## config.mk

```make
export PLATFORM = ihp-sg13g2
export DESIGN_NAME = serial_word_deserializer
export DESIGN_NICKNAME = d
export VERILOG_FILES = /design/src/rtl/serial_pkg.sv /design/src/rtl/sipo_shift_core.sv /design/src/rtl/serial_word_deserializer.sv
export SDC_FILE = /design/constraint.sdc
export NUM_CORES = 1
export LEC_CHECK = 0
export ABC_AREA = 1
export BUFFER_PORTS_ARGS = -buffer_cell sg13g2_buf_4
export CORE_AREA = 20 20 83 86
export DETAILED_ROUTE_END_ITERATION = 10
export DIE_AREA = 0 0 103 106
export PLACE_DENSITY_LB_ADDON = 0.1
export SLEW_MARGIN = 5
export SYNTH_ARGS = -nofsm -noshare
export SYNTH_HDL_FRONTEND = slang
export SYNTH_SLANG_ARGS = --single-unit
```

## constraint.sdc

```tcl
create_clock -name clk -period 1.1 [get_ports clk]
set_input_delay 0.275 -clock clk [delete_from_list [all_inputs] [get_ports clk]]
set_output_delay 0.275 -clock clk [all_outputs]
set_load 0.01 [all_outputs]
```

## src/rtl/serial_pkg.sv

```systemverilog
// Shared definitions for the serial receive path: shift-direction encoding and
// receive FSM states.
package serial_pkg;

    // Same encoding as the universal shift register's shift-left/shift-right select
    localparam logic DIR_MSB_FIRST = 1'b0;
    localparam logic DIR_LSB_FIRST = 1'b1;

    typedef enum logic {
        IDLE = 1'b0,
        RECV = 1'b1
    } state_t;

endpackage

```

## src/rtl/sipo_shift_core.sv

```systemverilog
// WIDTH-bit serial-in shift register with enable, direction and synchronous clear;
// exposes both the current value and the value it will load on the next edge.
module sipo_shift_core
    import serial_pkg::*;
#(
    parameter int unsigned WIDTH = 8
) (
    input  logic             clk,
    input  logic             rst_n,
    input  logic             i_en,
    input  logic             i_clr,
    input  logic             i_dir,
    input  logic             i_din,
    output logic [WIDTH-1:0] o_q,
    output logic [WIDTH-1:0] o_next
);

    logic [WIDTH-1:0] r_q;
    logic [WIDTH-1:0] w_base;
    logic [WIDTH-1:0] w_next;

    // Clear takes effect before the shift, so a clear+enable loads just the new bit
    always_comb begin
        w_base = i_clr ? '0 : r_q;
        w_next = w_base;
        if (i_en) begin
            if (i_dir == DIR_LSB_FIRST) begin
                w_next = {i_din, w_base[WIDTH-1:1]};
            end else begin
                w_next = {w_base[WIDTH-2:0], i_din};
            end
        end
    end

    always_ff @(posedge clk or negedge rst_n) begin
        if (!rst_n) begin
            r_q <= '0;
        end else begin
            r_q <= w_next;
        end
    end

    assign o_q    = r_q;
    assign o_next = w_next;

endmodule

```

## src/rtl/serial_word_deserializer.sv

```systemverilog
// Collects a qualified serial bit stream into WIDTH-bit words with SOF resync,
// a one-word valid/ready output buffer and a sticky overrun flag.
module serial_word_deserializer
    import serial_pkg::*;
#(
    parameter int unsigned WIDTH = 8
) (
    input  logic             clk,
    input  logic             rst,
    input  logic             s_din,
    input  logic             s_valid,
    input  logic             s_sof,
    input  logic             dir,
    output logic [WIDTH-1:0] p_dout,
    output logic             p_valid,
    input  logic             p_ready,
    output logic             busy,
    output logic             overrun,
    input  logic             clr_overrun
);

    localparam int unsigned    CW   = $clog2(WIDTH);
    localparam logic [CW-1:0] LAST = CW'(WIDTH - 1);

    state_t           r_state;
    state_t           w_state_n;
    logic [CW-1:0]    r_cnt;
    logic [CW-1:0]    w_cnt_n;
    logic             r_dir_q;
    logic             w_dir_n;
    logic             w_first;
    logic             w_complete;
    logic [WIDTH-1:0] w_word;
    logic [WIDTH-1:0] w_unused_q;
    logic [WIDTH-1:0] r_dout;
    logic             r_valid;
    logic             r_busy;
    logic             r_overrun;

    sipo_shift_core #(
        .WIDTH (WIDTH)
    ) u_shift (
        .clk    (clk),
        .rst_n  (rst),
        .i_en   (s_valid),
        .i_clr  (w_first),
        .i_dir  (w_dir_n),
        .i_din  (s_din),
        .o_q    (w_unused_q),
        .o_next (w_word)
    );

    always_comb begin
        w_state_n  = r_state;
        w_cnt_n    = r_cnt;
        w_dir_n    = r_dir_q;
        w_first    = 1'b0;
        w_complete = 1'b0;
        if (s_valid) begin
            w_first = s_sof || (r_state == IDLE);
            if (w_first) begin
                w_dir_n   = dir;
                w_cnt_n   = CW'(1);
                w_state_n = RECV;
            end else if (r_cnt == LAST) begin
                w_cnt_n    = '0;
                w_state_n  = IDLE;
                w_complete = 1'b1;
            end else begin
                w_cnt_n = r_cnt + CW'(1);
            end
        end
    end

    always_ff @(posedge clk or negedge rst) begin
        if (!rst) begin
            r_state   <= IDLE;
            r_cnt     <= '0;
            r_dir_q   <= 1'b0;
            r_busy    <= 1'b0;
            r_dout    <= '0;
            r_valid   <= 1'b0;
            r_overrun <= 1'b0;
        end else begin
            r_state <= w_state_n;
            r_cnt   <= w_cnt_n;
            r_dir_q <= w_dir_n;
            r_busy  <= (w_cnt_n != '0);
            // A drain on the completion edge frees the buffer for the new word
            if (w_complete && (!r_valid || p_ready)) begin
                r_dout  <= w_word;
                r_valid <= 1'b1;
            end else if (!w_complete && p_ready) begin
                r_valid <= 1'b0;
            end
            if (w_complete && r_valid && !p_ready) begin
                r_overrun <= 1'b1;
            end else if (clr_overrun) begin
                r_overrun <= 1'b0;
            end
        end
    end

    assign p_dout  = r_dout;
    assign p_valid = r_valid;
    assign busy    = r_busy;
    assign overrun = r_overrun;

endmodule

```

-- Yosys cells after proc, flatten, opt, wreduce, memory -nomap -nowiden
Cells that the tools add are included.
- add/subtract/negate cells: 1
- equal/unequal tests: 1
- mux-type cells: 18
- bitwise logic cells: 1
- reduce and logical (&&, ||, !) cells: 14
- operator list (kind ; count):
    2-to-1 mux 8 bit ; 3
    2-to-1 mux 1 bit ; 12
    2-to-1 mux 3 bit ; 3
    nonzero test 2 bit ; 3
    logical AND 1 bit ; 4
    adder 3 x 1 -> 3 bit (second input constant) ; 1
    == test 3 bit (second input constant) ; 1
    zero test 1 bit ; 3
    nonzero test 3 bit ; 1
    logical OR 1 bit ; 2
    AND reduction 2 bit ; 1
    inverter 1 bit ; 1
- register bits after elaboration: 24
- output and inout bits: 11
- logic and storage cells: 43

-- Longest topological paths before layout
Gate-level depths: netlist (run 1).
- depth after elaboration: 8
- gate-level depth with buffers: 9

-- Modules after synthesis
A second synthesis (run 1) with hierarchy kept.
- cell total of the unflattened synthesis: 130
- area total of the unflattened synthesis: 2151.8 um2
- modules (own cells, without submodules) (module ; instances ; cells an instance ; area each (um2)):
    serial_word_deserializer ; 1 ; 71 ; 1273.7
    sipo_shift_core ; 1 ; 59 ; 878.1

-- Worst setup path before layout (run 1)
OpenSTA, ideal clock, no wires.
- path kind: input port to flip-flop
- start: input port s_valid
- end: register r_dout[1] (netlist: p_dout[1])
- setup time: 0.127 ns
- arrival: 0.820 ns
- setup slack: 0.154 ns
- cell stages on the path: 7
- path buffers: 1
- cell sequence: nand3_1 -> nor2_2 -> nand2b_2 -> a21oi_2 -> buf_8 -> nand2_2 -> o21ai_1
- word-level cells in the longest chain between the ends: 4
- ends and longest elaborated chain (item ; RTL line ; RTL):
    from (decl) ; serial_word_deserializer.sv:11 ; input logic s_valid,
    2-to-1 mux 1 bit ; serial_word_deserializer.sv:59 ; if (s_valid) begin
    2-to-1 mux 8 bit ; sipo_shift_core.sv:24 ; w_base = i_clr ? '0 : r_q;
    2-to-1 mux 8 bit ; sipo_shift_core.sv:27 ; if (i_dir == DIR_LSB_FIRST) begin
    2-to-1 mux 8 bit ; sipo_shift_core.sv:26 ; if (i_en) begin
    to (signal assigned) ; serial_word_deserializer.sv:91 ; r_dout <= w_word;
    to (decl) ; serial_word_deserializer.sv:35 ; logic [WIDTH-1:0] r_dout;
Several ways; a longest one is shown, not always the timed one.
A chain may end at the register's enable or synchronous reset.

-- Worst setup path after layout (run 1)
- start: register r_cnt[1]
- end: register r_dout[7] (netlist: p_dout[7])
- word-level cells in the longest chain between the ends: 5
- ends and longest elaborated chain (item ; RTL line ; RTL):
    from (decl) ; serial_word_deserializer.sv:27 ; logic [CW-1:0] r_cnt;
    from (signal assigned) ; serial_word_deserializer.sv:86 ; r_cnt <= w_cnt_n;
    == test 3 bit ; serial_word_deserializer.sv:65 ; end else if (r_cnt == LAST) begin
    2-to-1 mux 1 bit ; serial_word_deserializer.sv:65 ;
    2-to-1 mux 1 bit ; serial_word_deserializer.sv:61 ; if (w_first) begin
    2-to-1 mux 1 bit ; serial_word_deserializer.sv:59 ;
    logical AND 1 bit ; serial_word_deserializer.sv:90 ; if (w_complete && (!r_valid || p_ready)) begin
Every way passes these cells.

==> summary.md, run 1 <==
| Metric | Value |
|---|---|
| Outcome | `complete, no violations` |
| CTS tree | `done` |
| Initial antenna violation count | `0` |
| Worst path arrival time | `1.10 ns` |
| Antenna fix cells | `0` |
| Non-Filler Cell Area, Final | `2446 sq um` |
| Sum of Metal3 wire segment lengths after detailed routing | `1.602 mm` |
| Mux share of post-synthesis cell area | `0%` |
| Post-Route Skew | `0.008161 ns` |
| Post-Synthesis Net Count | `139` |
| Part of the Yosys area used for sequential elements | `57.60%` |
| Count of buffers inserted at the top-level ports | `18` |
| Starting density of the core | `54.09%` |
| Nature of the critical path endpoint | `flip-flop` |
| Global-route wire length before repair | `5.745 mm` |
| Overall overflow remaining after global route | `0` |
| Total routing usage reported by global routing | `4.980%` |
| Maximum number of pins on one net before global-route repair | `9` |
| Setup tns final | `0 ns` |
| Clock slew seen by the registers of the worst setup and hold paths | `0.07 ns` |
| Post-detailed-route via-to-cell ratio | `5.635` |
| CTS-repair resized insts | `0` |
| Hold-critical path depth | `2` |
| Worst setup slack after placement | `-0.02836 ns` |
| Number of warning messages in the yosys log | `1` |
| Compound-Gate Fraction of Synth Area | `11.73%` |
| Worst setup slack for register-to-register paths | `0.09 ns` |
| Final hold slack | `0.2279 ns` |
| Weighted congestion at the end of routability-driven global placement | `0.4900` |
| Total of endpoints with negative setup slack in the final report | `0` |
| Number of standard cells after synthesis | `131` |
| Overall die width | `103 um` |
| Simple-gate portion of the synthesized area | `20.80%` |
| I/O pin count | `19` |
| Final setup margin | `0.08981 ns` |
| Hold Violations, Final | `0` |
| Combinational family with the most area after synthesis | `simple AND/OR/NAND/NOR gates` |
| Worst relative slew slack | `92.29%` |
| Worst Reg2Reg Path Length in Cells | `7` |
| Critical path launch point type | `flip-flop` |
| Class of the tightest hold or removal check | `in2reg` |
| Post-route non-filler standard cell count | `167` |
| Taps Inserted | `0` |
| Average cell area after synthesis | `15.58 sq um` |
| Clock Sink Count | `24` |
| Period Utilization, post-route | `91.84%` |
| Total number of vias | `941` |
| Max clock buf depth | `2` |
| Number of fill cells in the layout | `189` |
| Worst vdd rail ir drop | `10.10 mV` |
| Detail Placement HPWL | `2.763 mm` |
| Row count | `16` |
| Net count of the finished layout | `177` |
| Cts-stage hold buffer count | `0` |
| Placeable core area | `3774 sq um` |
| Number of max-fanout violations in the final report | `0` |
| Number of DRC markers in iteration 0 | `56` |
| Post-DP Area | `2364 sq um` |
| Post-synthesis instance area | `2041 sq um` |
| Leakage power of the design | `98.28 nW` |
| ANT nets after route | `0` |
| Dpl cells | `157` |
| Routed wire length | `3.556 mm` |
| Share of layout cells above drive strength 1 | `21.56%` |
| Highest clock rate | `0.9899 GHz` |
| Clock insertion delay at the later pin of the skew report | `0.21 ns` |
| Data required, critical path | `1.19 ns` |
| Unique cell type count in the Yosys netlist | `19` |
| Final slew viol count | `0` |
| Sequential standard cell area | `1176 sq um` |
| Clock buffers created by TritonCTS | `5` |
| Sum of Metal4 wire segment lengths after detailed routing | `41 um` |
| Least-Margin Pin Slew | `0.1934 ns` |
| Power density cells | `984.1 nW/um^2` |
| Shortest period the worst path allows | `1.010 ns` |
| Biggest fanout along the worst timing path | `6` |
| Worst Path Class, Setup | `reg2reg` |
| Reported max-cap violation count | `0` |
| Vias in the first global route | `949` |
| Mean routed wirelength per cell | `21.29 um` |
| Metal2 layer wirelength in the final routing | `1.912 mm` |
| Post-synthesis share of cell area spent on xor and xnor gates | `0.7111%` |
| Finished Core Util | `64.81%` |
| Number of storage elements in the synthesis netlist | `24` |
| Die Footprint | `10920 sq um` |
| Total power | `2.407 mW` |
| Number of search-and-repair iterations in the first detailed-routing pass | `4` |
| Chip Height | `106 um` |
| Area delta synth->final | `19.82%` |
| Clock root buffer | `sg13g2_buf_2` |
| Final routed DRC violation total | `0` |
| H-tree levels | `2` |
| Area occupied by multi-input gates | `678.6 sq um` |
-- flip-flops by register name, indices dropped and copies added, names as in the netlist --
register     count
busy             1
r_state          1
u_shift.o_q      8
r_dir_q          1
r_cnt            3
p_dout           8
overrun          1
p_valid          1
-- placed cells by master, fill, tap and decap left out, types with 2 or more instances in the layout --
| cell | count |
|---|---|
| sg13g2_a21o_1 | 2 |
| sg13g2_dfrbpq_1 | 24 |
| sg13g2_buf_1 | 12 |
| sg13g2_nor2_2 | 2 |
| sg13g2_buf_4 | 18 |
| sg13g2_nand2_2 | 5 |
| sg13g2_buf_2 | 8 |
| sg13g2_nand3_1 | 7 |
| sg13g2_nand2_1 | 28 |
| sg13g2_nor2_1 | 3 |
| sg13g2_and2_1 | 2 |
| sg13g2_o21ai_1 | 21 |
| sg13g2_nor2b_1 | 2 |
| sg13g2_inv_1 | 27 |
-- metal layers --
| metal | vias to the layer above | share of wire, % | global-route usage, % |
|---|---|---|---|
| Metal1 | 494 | - | - |
| Metal3 | 16 | 45 | 7.867 |
| Metal2 | 431 | 54 | 12.78 |
| Metal5 | - | 0 | 0 |
| Metal4 | 0 | 1.2 | 0 |
-- cell families (layout without fill, tap and decap cells) --
group                     count (synthesis)  after routing
AOI/OAI and AO/OA                        25             25
and+or+nand+nor                          51             51
buffers and inverters                    30             66
DFF                                      24             24
xor gates and xnor gates                  1              1
-- cell usage after synthesis --
master | count | area (sq um)
sg13g2_a21o_1 | 2 | 25.40
sg13g2_a21oi_1 | 1 | 9.072
sg13g2_a21oi_2 | 1 | 14.52
sg13g2_and2_1 | 2 | 18.14
sg13g2_buf_1 | 1 | 7.258
sg13g2_buf_2 | 1 | 9.072
sg13g2_buf_8 | 1 | 23.59
sg13g2_dfrbpq_1 | 24 | 1176
sg13g2_inv_1 | 27 | 147.0
sg13g2_nand2_1 | 28 | 203.2
sg13g2_nand2_2 | 5 | 54.43
sg13g2_nand2b_1 | 1 | 9.072
sg13g2_nand2b_2 | 1 | 14.52
sg13g2_nand3_1 | 7 | 63.50
sg13g2_nor2_1 | 3 | 21.77
sg13g2_nor2_2 | 2 | 21.77
sg13g2_nor2b_1 | 2 | 18.14
sg13g2_o21ai_1 | 21 | 190.5
sg13g2_xor2_1 | 1 | 14.52
-- worst max-delay path, stage by stage (launching register included) --
cell	delay, ns
sg13g2_dfrbpq_1	0.22
sg13g2_nand3_1	0.13
sg13g2_nor2_2	0.09
sg13g2_nand2b_2	0.07
sg13g2_a21oi_2	0.14
sg13g2_buf_1	0.12
sg13g2_nand3_1	0.08
sg13g2_nand2_1	0.05
-- final timing paths --
path,to,start
setup / recovery,p_dout[7],r_cnt[1]
hold / removal,overrun,clr_overrun
setup reg to reg,p_dout[7],r_cnt[1]
hold reg to reg,p_dout[0],p_dout[0]
max in group asynchronous,u_shift.o_q[5],rst
min in group asynchronous,p_dout[2],rst
-- where the power goes --
group	total [mW]	switching, mW	internal (mW)
logic	0.552	0.261	0.291
clock network	0.266	0.175	0.0911
registers	1.59	0.0911	1.50
-- area by class of cell --
cell class	count	area share [%]
Sequential cell	24	48.07
Multi-Input combinational cell	77	27.74
Timing Repair Buffer	34	16.32
Inverter	27	6.009
Clock buffer	5	1.855
-- timing repair --
| item | 4_1_cts | 5_1_grt |
|---|---|---|
| setup endpoints to repair | 0 | 4 |
| setup buffers | 0 | 5 |
| endpoints found under the hold margin | 0 | 0 |
Note: power is estimated with default switching activity, not from simulation.
==> inputs of run 2 (changes only) <==
--- a/config.mk
+++ b/config.mk
@@ -10,8 +10,10 @@
 export CORE_AREA = 20 20 83 86
 export DETAILED_ROUTE_END_ITERATION = 10
 export DIE_AREA = 0 0 103 106
+export GPL_TIMING_DRIVEN = 0
 export PLACE_DENSITY_LB_ADDON = 0.1
 export SLEW_MARGIN = 5
 export SYNTH_ARGS = -nofsm -noshare
 export SYNTH_HDL_FRONTEND = slang
+export SYNTH_HIERARCHICAL = 1
 export SYNTH_SLANG_ARGS = --single-unit
==> constraint.sdc (replaced) <==
create_clock -name clk -period 1.3 [get_ports clk]
set_input_delay 0.325 -clock clk [delete_from_list [all_inputs] [get_ports clk]]
set_output_delay 0.325 -clock clk [all_outputs]
set_load 0.01 [all_outputs]
==> run 2 against run 1 <==
- non-clock buffer count up 8
- setup slack got worse by 0.0085 ns
- total power decreased by 22%
- critical endpoint is now p_dout[2]
- largest power group unchanged
==> summary.md, run 2 <==
| Metric | Value |
|---|---|
| Outcome | `complete, no violations` |
| Reported max-cap violation count | `0` |
| Power density cells | `707.2 nW/um^2` |
| CTS tree | `done` |
| Unique cell type count in the Yosys netlist | `23` |
| Clock root buffer | `sg13g2_buf_2` |
| Taps Inserted | `0` |
| Shortest period the worst path allows | `1.219 ns` |
| Most frequent cells in the layout | `sg13g2_nand2_1, sg13g2_dfrbpq_1, sg13g2_buf_4, sg13g2_nand3_1, sg13g2_buf_1` |
| Setup repair after global routing missed its margin | `yes` |
| Mean routed wirelength per cell | `23.62 um` |
| H-tree levels | `2` |
| Average cell area after synthesis | `16.55 sq um` |
| Total of endpoints with negative setup slack in the final report | `0` |
| Starting density of the core | `57.02%` |
| Post-Synthesis Net Count | `138` |
| Worst path arrival time | `1.30 ns` |
| Class of the tightest hold or removal check | `in2async` |
| Post-synthesis instance area | `2152 sq um` |
| Post-DP Area | `2493 sq um` |
| Clock Sink Count | `24` |
| Weighted congestion at the end of routability-driven global placement | `0.4940` |
| I/O pin count | `19` |
| Data required, critical path | `1.38 ns` |
| Number of fill cells in the layout | `175` |
| Cell taking the most area after synthesis | `sg13g2_dfrbpq_1` |
| Delay contributed by the slowest stage of the critical path | `0.20 ns` |
| Cell with the most instances after synthesis | `sg13g2_nand2_1` |
| Crit path cell chain | `inv_2, nor2_2, nor2b_2, mux2_2, buf_8, buf_8, nand3_1, nand2_1, nand2_1, nand2_2, nand4_1, nand2_1` |
| Placeable core area | `3774 sq um` |
| Total number of vias | `1028` |
| Overall die width | `103 um` |
| Gate family responsible for the most delay along the worst path | `simple AND/OR/NAND/NOR gates` |
| Chip Height | `106 um` |
| Nature of the critical path endpoint | `flip-flop` |
| Slowest stage cell on the critical path | `sg13g2_dfrbpq_1` |
| Number of standard cells after synthesis | `130` |
| Worst Path Class, Setup | `reg2reg` |
| Max clock buf depth | `2` |
| Post-detailed-route via-to-cell ratio | `6.012` |
| Number of storage elements in the synthesis netlist | `24` |
| Routed wire length | `4.039 mm` |
| Sum of Metal3 wire segment lengths after detailed routing | `1.705 mm` |
| Clock slew seen by the registers of the worst setup and hold paths | `0.07 ns` |
| Period Utilization, post-route | `93.75%` |
| Row count | `16` |
| CP Buf/Inv Count | `3` |
| Number of warning messages in the yosys log | `4` |
| Maximum number of pins on one net before global-route repair | `9` |
| ANT nets after route | `0` |
| Least-Margin Pin Slew | `0.2482 ns` |
| Area delta synth->final | `23.52%` |
| Dpl cells | `159` |
| Most common library cell in the layout ignoring fill and taps | `sg13g2_nand2_1` |
| Number of DRC markers in iteration 0 | `51` |
| Final routed DRC violation total | `0` |
| Global-route wire length before repair | `6.472 mm` |
| Max Used Layer | `Metal4` |
| Initial antenna violation count | `0` |
| Worst relative slew slack | `90.10%` |
| Net count of the finished layout | `181` |
| Detail Placement HPWL | `3.022 mm` |
| Post-route non-filler standard cell count | `171` |
| Antenna fix cells | `0` |
| Most Frequent Cell on Critical Path | `sg13g2_nand2_1` |
| Area fraction of the dominant cell type after synthesis | `54.64%` |
| Post-Route Skew | `0.006427 ns` |
| Metal2 layer wirelength in the final routing | `2.197 mm` |
| Highest clock rate | `0.8205 GHz` |
| Most used standard cells in the synthesized netlist | `sg13g2_nand2_1, sg13g2_dfrbpq_1, sg13g2_nand3_1` |
| Hold Violations, Final | `0` |
| Number of max-fanout violations in the final report | `0` |
| Final slew viol count | `0` |
| Clock insertion delay at the later pin of the skew report | `0.20 ns` |
| Count of buffers inserted at the top-level ports | `18` |
| Biggest fanout along the worst timing path | `5` |
| Most area-consuming cells after synthesis | `sg13g2_dfrbpq_1, sg13g2_nand2_1, sg13g2_nand3_1` |
| Number of search-and-repair iterations in the first detailed-routing pass | `4` |
| Die Footprint | `10920 sq um` |
| Clock buffers created by TritonCTS | `5` |
| Share of layout cells above drive strength 1 | `27.49%` |
| Worst setup slack after placement | `-0.6406 ns` |
| Total routing usage reported by global routing | `5.520%` |
| Non-Filler Cell Area, Final | `2658 sq um` |
| Sum of Metal4 wire segment lengths after detailed routing | `135 um` |
| Worst vdd rail ir drop | `10.49 mV` |
| Worst setup slack for register-to-register paths | `0.08 ns` |
| Vias in the first global route | `1030` |
| Leakage power of the design | `89.17 nW` |
| Top FF cell, synth | `sg13g2_dfrbpq_1` |
| Part of the Yosys area used for sequential elements | `54.64%` |
| Overall overflow remaining after global route | `0` |
| Critical path launch point type | `flip-flop` |
| Final setup margin | `0.08127 ns` |
## run 2: cell count changes in the layout (fill, tap and decap cells not counted), sizes merged, moves of 3 or more
cell / previous run / this run
nand3: 7 / 18
nor3: 0 / 3
nand4: 0 / 8
o21ai: 21 / 3
buf: 39 / 47
nand2: 33 / 43
inv: 27 / 9
## run 2: cell families after synthesis
| family | after synthesis | synth area share (%) |
|---|---|---|
| multiplexers | 1 | 0.8432 |
| buffers and inverters | 15 | 8.938 |
| AND/OR/NAND/NOR | 82 | 32.04 |
| AO/OA/AOI/OAI | 8 | 3.538 |
| flip-flops | 24 | 54.64 |
## run 2: metal layers
metal,GRT usage [%],vias to the layer above
Metal4,0,0
Metal1,-,535
Metal3,8.065,23
Metal2,15.08,470
Metal5,0,-
## run 2: path summary, 6_finish.rpt
check	to	start	cells past startpoint
setup / recovery	p_dout[2]	r_state	12
hold / removal	u_shift/o_q[2]	rst	1
setup reg to reg	p_dout[2]	r_state	12
hold reg to reg	p_dout[1]	p_dout[1]	2
max in group asynchronous	p_dout[1]	rst	4
min in group clk	p_dout[1]	p_dout[1]	2
## run 2: repair_timing
action | CTS | global route
setup buffers | 2 | 6
gates resized for setup | 8 | 8
setup endpoints to repair | 16 | 9
pin swaps | 4 | 5
hold buffers | 0 | 0
## run 2: metrics by stage
stage                     TNS (ns)  hold slack [ns]  power [mW]  utilization [%]
after floorplan                  0           0.2872       1.451                -
after global placement      -1.920           0.2802       1.601            63.94
after detailed placement    -9.155           0.2835       1.635            66.06
after CTS                        0           0.2989       1.865            68.65
after global routing      -0.03214           0.2718       1.964            70.43
final                            0           0.2976       1.880            70.43
## run 2: where the power goes
| group | internal (mW) | total [mW] | switching (mW) |
|---|---|---|---|
| sequential | 1.18 | 1.23 | 0.0461 |
| clock | 0.0770 | 0.222 | 0.145 |
| combinational | 0.218 | 0.433 | 0.215 |
| total | 1.47 | 1.88 | 0.406 |
## run 2: final cells by class
cell class	count	area (sq um)	area share (%)
multi-input cells	91	800.2	30.10
clock buffers	5	45.36	1.706
repair buffers	37	468.1	17.61
inverters	9	78.02	2.935
plain buffers	5	90.72	3.413
flip-flops and latches	24	1176	44.23
